**config.mk**
```make
export PLATFORM = ihp-sg13g2
export DESIGN_NAME = quad_step_gen
export DESIGN_NICKNAME = d
export VERILOG_FILES = /design/src/rtl/quad_step_gen.sv
export SDC_FILE = /design/constraint.sdc
export NUM_CORES = 1
export LEC_CHECK = 0
export BUFFER_PORTS_ARGS = -buffer_cell sg13g2_buf_4
export CAP_MARGIN = 20
export CORE_MARGIN = 20
export CORE_UTILIZATION = 59
export DETAILED_ROUTE_END_ITERATION = 8
export PLACE_DENSITY = 0.89
export SLEW_MARGIN = 40
export SYNTH_ARGS = -nofsm -noshare
export SYNTH_HDL_FRONTEND = slang
export SYNTH_SLANG_ARGS = --single-unit
```
**constraint.sdc**
```tcl
create_clock -name clk -period 1.8 [get_ports clk]
set_clock_uncertainty 0.05 [all_clocks]
set_input_delay 0.09 -clock clk [delete_from_list [all_inputs] [get_ports clk]]
set_output_delay 0.09 -clock clk [all_outputs]
set_load 0.01 [all_outputs]
```
**src/rtl/quad_step_gen.sv**
```systemverilog
// quad_step_gen: quadrature phase generator that walks a paddle decoder one
// count at a time toward a requested target position. Each count is a full
// four-phase cycle ending at 00; only the first edge of the cycle is counted
// by the decoder.
module quad_step_gen #(
  parameter int          STEP_DIV = 4,
  parameter logic [5:0]  INIT_POS = 6'd28
) (
  input  logic       clk,
  input  logic       reset,
  input  logic       reset_game,
  input  logic       cmd_valid,
  input  logic [5:0] cmd_target,
  output logic       cmd_ready,
  output logic       enc_a,
  output logic       enc_b,
  output logic [5:0] cur_y,
  output logic       busy,
  output logic       done
);

  localparam int             HW        = $clog2(STEP_DIV) + 1;
  localparam logic [HW-1:0]  HOLD_LAST = HW'(STEP_DIV - 1);

  // Phase levels as {a, b}
  localparam logic [1:0] ENC_IDLE = 2'b00;
  localparam logic [1:0] ENC_UP1  = 2'b10;
  localparam logic [1:0] ENC_DN1  = 2'b01;
  localparam logic [1:0] ENC_MID  = 2'b11;

  typedef enum logic [2:0] {
    IDLE,
    P1,
    P2,
    P3,
    P4
  } state_t;

  state_t          state_reg;
  logic [HW-1:0]   hold_reg;
  logic            dir_up_reg;
  logic [5:0]      target_reg;
  logic [5:0]      cur_y_reg;
  logic [1:0]      enc_reg;
  logic            done_reg;
  logic            hold_end;

  assign hold_end = (hold_reg == HOLD_LAST);

  // Phase sequencer: latches targets, steps through P1..P4 with a hold
  // counter, and updates the mirrored position on every entry into P1.
  always_ff @(posedge clk) begin
    if (reset || reset_game) begin
      state_reg  <= IDLE;
      hold_reg   <= '0;
      dir_up_reg <= 1'b0;
      target_reg <= INIT_POS;
      cur_y_reg  <= INIT_POS;
      enc_reg    <= ENC_IDLE;
      done_reg   <= 1'b0;
    end else begin
      done_reg <= 1'b0;
      case (state_reg)
        IDLE: begin
          hold_reg <= '0;
          enc_reg  <= ENC_IDLE;
          if (cmd_valid) begin
            target_reg <= cmd_target;
            if (cmd_target > cur_y_reg) begin
              dir_up_reg <= 1'b1;
              cur_y_reg  <= cur_y_reg + 6'd1;
              enc_reg    <= ENC_UP1;
              state_reg  <= P1;
            end else if (cmd_target < cur_y_reg) begin
              dir_up_reg <= 1'b0;
              cur_y_reg  <= cur_y_reg - 6'd1;
              enc_reg    <= ENC_DN1;
              state_reg  <= P1;
            end else begin
              // Already there: acknowledge without emitting any edge
              done_reg <= 1'b1;
            end
          end
        end
        P1: begin
          if (hold_end) begin
            hold_reg  <= '0;
            enc_reg   <= ENC_MID;
            state_reg <= P2;
          end else begin
            hold_reg <= hold_reg + 1'b1;
          end
        end
        P2: begin
          if (hold_end) begin
            hold_reg  <= '0;
            enc_reg   <= dir_up_reg ? ENC_DN1 : ENC_UP1;
            state_reg <= P3;
          end else begin
            hold_reg <= hold_reg + 1'b1;
          end
        end
        P3: begin
          if (hold_end) begin
            hold_reg  <= '0;
            enc_reg   <= ENC_IDLE;
            state_reg <= P4;
          end else begin
            hold_reg <= hold_reg + 1'b1;
          end
        end
        P4: begin
          if (hold_end) begin
            hold_reg <= '0;
            if (cur_y_reg == target_reg) begin
              state_reg <= IDLE;
              done_reg  <= 1'b1;
            end else begin
              // Next count: the counted edge and the position update coincide
              state_reg <= P1;
              if (dir_up_reg) begin
                cur_y_reg <= cur_y_reg + 6'd1;
                enc_reg   <= ENC_UP1;
              end else begin
                cur_y_reg <= cur_y_reg - 6'd1;
                enc_reg   <= ENC_DN1;
              end
            end
          end else begin
            hold_reg <= hold_reg + 1'b1;
          end
        end
        default: begin
          state_reg <= IDLE;
          hold_reg  <= '0;
          enc_reg   <= ENC_IDLE;
        end
      endcase
    end
  end

  assign enc_a     = enc_reg[1];
  assign enc_b     = enc_reg[0];
  assign cur_y     = cur_y_reg;
  assign done      = done_reg;
  assign busy      = (state_reg != IDLE);
  assign cmd_ready = (state_reg == IDLE);

endmodule

```
==> flow_summary.toml, run 1 <==
[status]
outcome = "complete, no violations"

[floorplan]
tap-cell-count = 0
ios = 21
die_area_um2 = 12400
die_h_um = 111
rows = 18
coreArea_um2 = 4830
initial_core_util = 0.620
die_w_um = 111

[route]
vias_per_cell = 5.38
drt_iter0_markers = 41
route.detailed.drc = 0
drt_first_pass_iters = 4
ant_nets = 0
wl_per_cell_um = 19.4
drt_wl_total_um = 4780
num_vias = 1324

[pwr]
ir_drop_mv = 2.20
p_per_area_nw_per_um2 = 307
leakage_nw = 109

[clock_network]
clk_pin_slew_ns = 0.05
cts-root-buf = "buf_4"
cts_num_sinks = 22
h-tree-depth = 2
hold_buffers = 0
cts_buffers = 5
cts_tree = "built"
clockBufferDepth = 2
postCtsResizedCells = 0
cts_setup_buffers = 0
clock_latency_ns = 0.19

[global_routing]
grt_max_degree = 9
grt_pass1_wl_um = 7900
antenna_found_initial = 0
overflow = 0
grt_pass1_vias = 1419
grt_usage = 0.0566

[synth]
synth_area_leaders = "dfrbpq_1 36%, nand2_1 6.8%, mux2_1 6.1%"
ys_warn_count = 1
synth_top_area_frac = 0.360
syn_inst = 198
synth.distinct_cells = 31
synth.avg_cell_area_um2 = 15.1
ys_ff_latch = 22
syn_area_um2 = 3000
synth_area_leader_cell = "dfrbpq_1"
yosysSeqAreaShare = 0.360

[finish]
layout_common_cells = "28 x nand2_1, 25 x buf_4, 22 x dfrbpq_1, 22 x tiehi, 16 x nor2_1"
fin_nets = 256
final_common_cell = "nand2_1"
area_growth_pct = 10.4
drive_gt1_frac = 0.142
n_fill_cell = 257
antenna_cells = 0
stdcell_count = 246

[timing]
relSlewSlack = 0.861
fmax_mhz = 626
tightest_slew_ns = 0.347
hold_viol = 0
setup_viol = 0
period_minus_slack_ns = 1.60
period_share = 0.887
fin_setup_tns_ns = 0
slew_viol_final = 0
rsz0062_at_grt = "false"
drv_fanout = 0

[worst_setup_path]
path_cells = "xor2_1, nor4_1, and2_1, o21ai_1, o21ai_1, mux2_1, mux2_1"
required_ns = 1.83
critical_path_arrival_ns = 1.63
setup.worst_path.end_class = "register"
critPathLaunch = "cur_y[4]"
setup.worst_path.class = "register to register"
worstPathMaxFanout = 8
cp_slowest_stage_delay_ns = 0.26
r2r-start = "cur_y[4]"
slowest_stage = "dfrbpq_1"
cp-start-kind = "register"

[place]
hpwl_um = 3830
placed_cells = 239
io_buffer_count = 20
gp_congestion = 0.497

[job]
maxCapViolCount = 0

[min_path]
min_path_type = "input pin to register"
min_from = "cmd_target[1]"
==> worst max-delay path: cells and delay by family (launching register included) <==
kind                      cells  cell delay [ns]
DFF                           1             0.26
muxes                         2             0.39
AOI/OAI and AO/OA             2             0.23
xor gates and xnor gates      1             0.13
and+or+nand+nor               2             0.41
==> through the flow <==
step	hold slack, ns	utilization	setup slack [ns]	area [um2]	power, mW
2_1_floorplan	0.146	-	0.327	3150	0.778
5_1_grt	0.0335	0.684	0.0721	3310	1.05
3_5_place_dp	0.219	0.667	0.222	3220	0.805
3_3_place_gp	0.218	0.667	0.237	3220	0.802
6_report	0.0330	0.684	0.203	3310	1.01
4_1_cts	0.0308	0.684	0.191	3310	1.02
==> where the power goes <==
group	total (mW)	internal (mW)	switching (mW)
logic	0.131	0.0606	0.0707
clock network	0.217	0.106	0.111
registers	0.666	0.660	0.00657
==> synthesized netlist by cell type <==
library cell	instances
a21o_1	1
a21oi_1	12
a21oi_2	1
a22oi_1	2
and2_1	6
buf_1	2
buf_16	3
buf_4	3
buf_8	5
dfrbpq_1	22
inv_1	11
mux2_1	10
nand2_1	28
nand2b_1	7
nand3_1	6
nand3b_1	2
nand4_1	1
nor2_1	16
nor2_2	2
nor2b_1	12
nor3_1	11
nor3_2	1
nor4_1	2
nor4_2	3
o21ai_1	10
or2_1	2
or3_1	1
or3_2	2
tiehi	1
xnor2_1	2
xor2_1	11
==> cell families after synthesis <==
kind of cell / count (synthesis) / share of synthesized area
other: 1 / 0.00242
buffers and inverters: 24 / 0.124
xor gates and xnor gates: 13 / 0.0630
muxes: 10 / 0.0605
DFF: 22 / 0.360
and+or+nand+nor: 102 / 0.308
AOI/OAI and AO/OA: 26 / 0.0829
==> worst paths after layout <==
path                                      end  slack (ns)  depth (start not counted)
worst max-delay path                 cur_y[5]        0.20                          7
worst max register to register       cur_y[5]        0.20                          7
worst min-delay path            target_reg[1]        0.03                          3
worst min register to register    hold_reg[0]        0.23                          1
==> cell type report <==
type / count / area (um2) / area share
clock buffer: 5 / 72.6 / 0.0219
clock inverter: 2 / 10.9 / 0.00329
inverter: 11 / 59.9 / 0.0181
multi-input combinational: 151 / 1540 / 0.466
sequential: 22 / 1080 / 0.326
tie: 22 / 160 / 0.0483
timing repair buffer: 33 / 386 / 0.117
==> routing by layer <==
metal	track usage	routed length (um)	vias to the layer above
Metal2	0.140	2470	569
Metal4	0	71	0
Metal1	-	-	739
Metal3	0.0926	2230	16
Metal5	0	0	-
No activity file was read; power rests on OpenSTA's default activity.
==> run 2: changes to the inputs <==
--- a/config.mk
+++ b/config.mk
@@ -8,9 +8,11 @@
 export BUFFER_PORTS_ARGS = -buffer_cell sg13g2_buf_4
 export CAP_MARGIN = 20
 export CORE_MARGIN = 20
-export CORE_UTILIZATION = 59
+export CORE_UTILIZATION = 60
+export CTS_BUF_LIST = sg13g2_buf_8
 export DETAILED_ROUTE_END_ITERATION = 8
-export PLACE_DENSITY = 0.89
+export PLACE_DENSITY = 0.91
+export SKIP_LAST_GASP = 1
 export SLEW_MARGIN = 40
 export SYNTH_ARGS = -nofsm -noshare
 export SYNTH_HDL_FRONTEND = slang
==> run 2 against run 1 <==
Worst setup slack got worse by 0.0070 ns. Maximum frequency is 0.43% lower. Flip-flop and latch count did not move. Final cell count grew 0.81%. Power up 12%. Combinational power is essentially flat. Clock power is 55% higher. Non-clock buffer count is 2 higher. Cell area grew 2.1%. Critical path type unchanged. Critical endpoint is now cur_y[4]. Highest routed layer unchanged.
==> flow_summary.toml, run 2 (synthesis results as in run 1) <==
[route]
vias_per_cell = 5.52
ant_nets = 0
route.detailed.drc = 0
drt_first_pass_iters = 4
num_vias = 1370
wl_per_cell_um = 19.7
drt_wl_total_um = 4880
drt_iter0_markers = 107

[place]
io_buffer_count = 20
pre_cts_slack_ns = 0.195
place_area_um2 = 3240
gp_congestion = 0.495
hpwl_um = 3880

[floorplan]
die_h_um = 111
rows = 17
die_area_um2 = 12300
tap-cell-count = 0
coreArea_um2 = 4500
initial_core_util = 0.666
ios = 21
die_w_um = 111

[clock_network]
clk_pin_slew_ns = 0.03
cts_num_sinks = 22
h-tree-depth = 2
cts_buffers = 5
cts_tree = "built"
cts_setup_buffers = 0
clockBufferDepth = 2
hold_buffers = 0
cts-root-buf = "buf_8"
postCtsResizedCells = 0
clock_latency_ns = 0.14

[timing]
setup_viol = 0
tightest_slew_ns = 0.396
fin_setup_tns_ns = 0
fin_ws_ns = 0.196
relSlewSlack = 0.842
slew_viol_final = 0
period_minus_slack_ns = 1.60
period_share = 0.891
fmax_mhz = 623
drv_fanout = 0
rsz0062_at_grt = "false"
hold_ws_ns = 0.0770
hold_viol = 0

[global_routing]
overflow = 0
antenna_found_initial = 0
grt_max_degree = 9
grt_pass1_wl_um = 8160
grt_pass1_vias = 1383
grt_usage = 0.0594

[worst_setup_path]
cp_slowest_stage_delay_ns = 0.22
worstPathMaxFanout = 6
reg2reg_slack_ns = 0.20
required_ns = 1.77
slowest_stage = "dfrbpq_1"
rr_worst_depth = 8
path_cells = "nor2_2, and2_1, buf_1, nand2_1, o21ai_1, o21ai_1, mux2_1, mux2_1"
setup.worst_path.class = "register to register"
cp-start-kind = "register"
r2r-start = "state_reg[0]"
critical_path_arrival_ns = 1.58
timing.rr.end = "cur_y[4]"
setup.worst_path.end_class = "register"

[finish]
fin_nets = 258
n_fill_cell = 210
antenna_cells = 0
area_growth_pct = 12.7
multi_input_area_um2 = 1550
seqCellArea_um2 = 1080
layout_common_cells = "28 x nand2_1, 22 x dfrbpq_1, 22 x tiehi"
drive_gt1_frac = 0.141
fin_area_um2 = 3380
final_common_cell = "nand2_1"

[pwr]
p_per_area_nw_per_um2 = 337
ir_drop_mv = 4.07
leakage_nw = 89.2

[status]
outcome = "complete, no violations"

[min_path]
min_path_cells = 3
min_from = "cmd_target[1]"
min_path_type = "input pin to register"
whs_endpoint = "target_reg[1]"

[job]
maxCapViolCount = 0
[run 2: metal layers]
metal	GRT usage	up-vias	wire length, um
Metal1	-	749	-
Metal2	0.146	578	2480
Metal3	0.0973	43	2210
Metal4	0	0	191
Metal5	0	-	0
[run 2: critical path, delay by kind of cell (launching register included)]
family	cells	cell delay [ns]
DFF	1	0.22
buffers and inverters	1	0.14
and+or+nand+nor	3	0.42
muxes	2	0.38
AOI/OAI and AO/OA	2	0.28
[run 2: layout make-up]
class / instances / area share
clock buffers: 5 / 0.0349
tie cells: 22 / 0.0473
repair buffers: 35 / 0.118
clock inverters: 2 / 0.00322
inverters: 11 / 0.0177
multi-input cells: 151 / 0.459
flip-flops and latches: 22 / 0.319
[run 2: through the flow]
| stage | utilization | cells | total power, mW |
|---|---|---|---|
| floorplan | - | 219 | 0.778 |
| global placement | 0.719 | 241 | 0.802 |
| detailed placement | 0.719 | 241 | 0.806 |
| CTS | 0.747 | 248 | 1.14 |
| global route | 0.750 | 248 | 1.17 |
| finish | 0.750 | 248 | 1.14 |
[run 2: worst max-delay path by stage]
stage	startpoint	to	slack, ns	depth (start not counted)
5_1_grt	cur_y[5]	cur_y[4]	0.07	7
3_3_place_gp	cur_y[4]	cur_y[1]	0.20	7
2_1_floorplan	state_reg[2]	cur_y[4]	0.33	10
4_1_cts	cur_y[4]	cur_y[4]	0.16	7
3_5_place_dp	cur_y[4]	cur_y[1]	0.19	7
6_report	state_reg[0]	cur_y[4]	0.20	8
[run 2: where the power goes]
group | total [mW] | switching (mW) | internal [mW]
sequential | 0.670 | 0.00762 | 0.662
combinational | 0.133 | 0.0718 | 0.0611
clock | 0.336 | 0.127 | 0.208
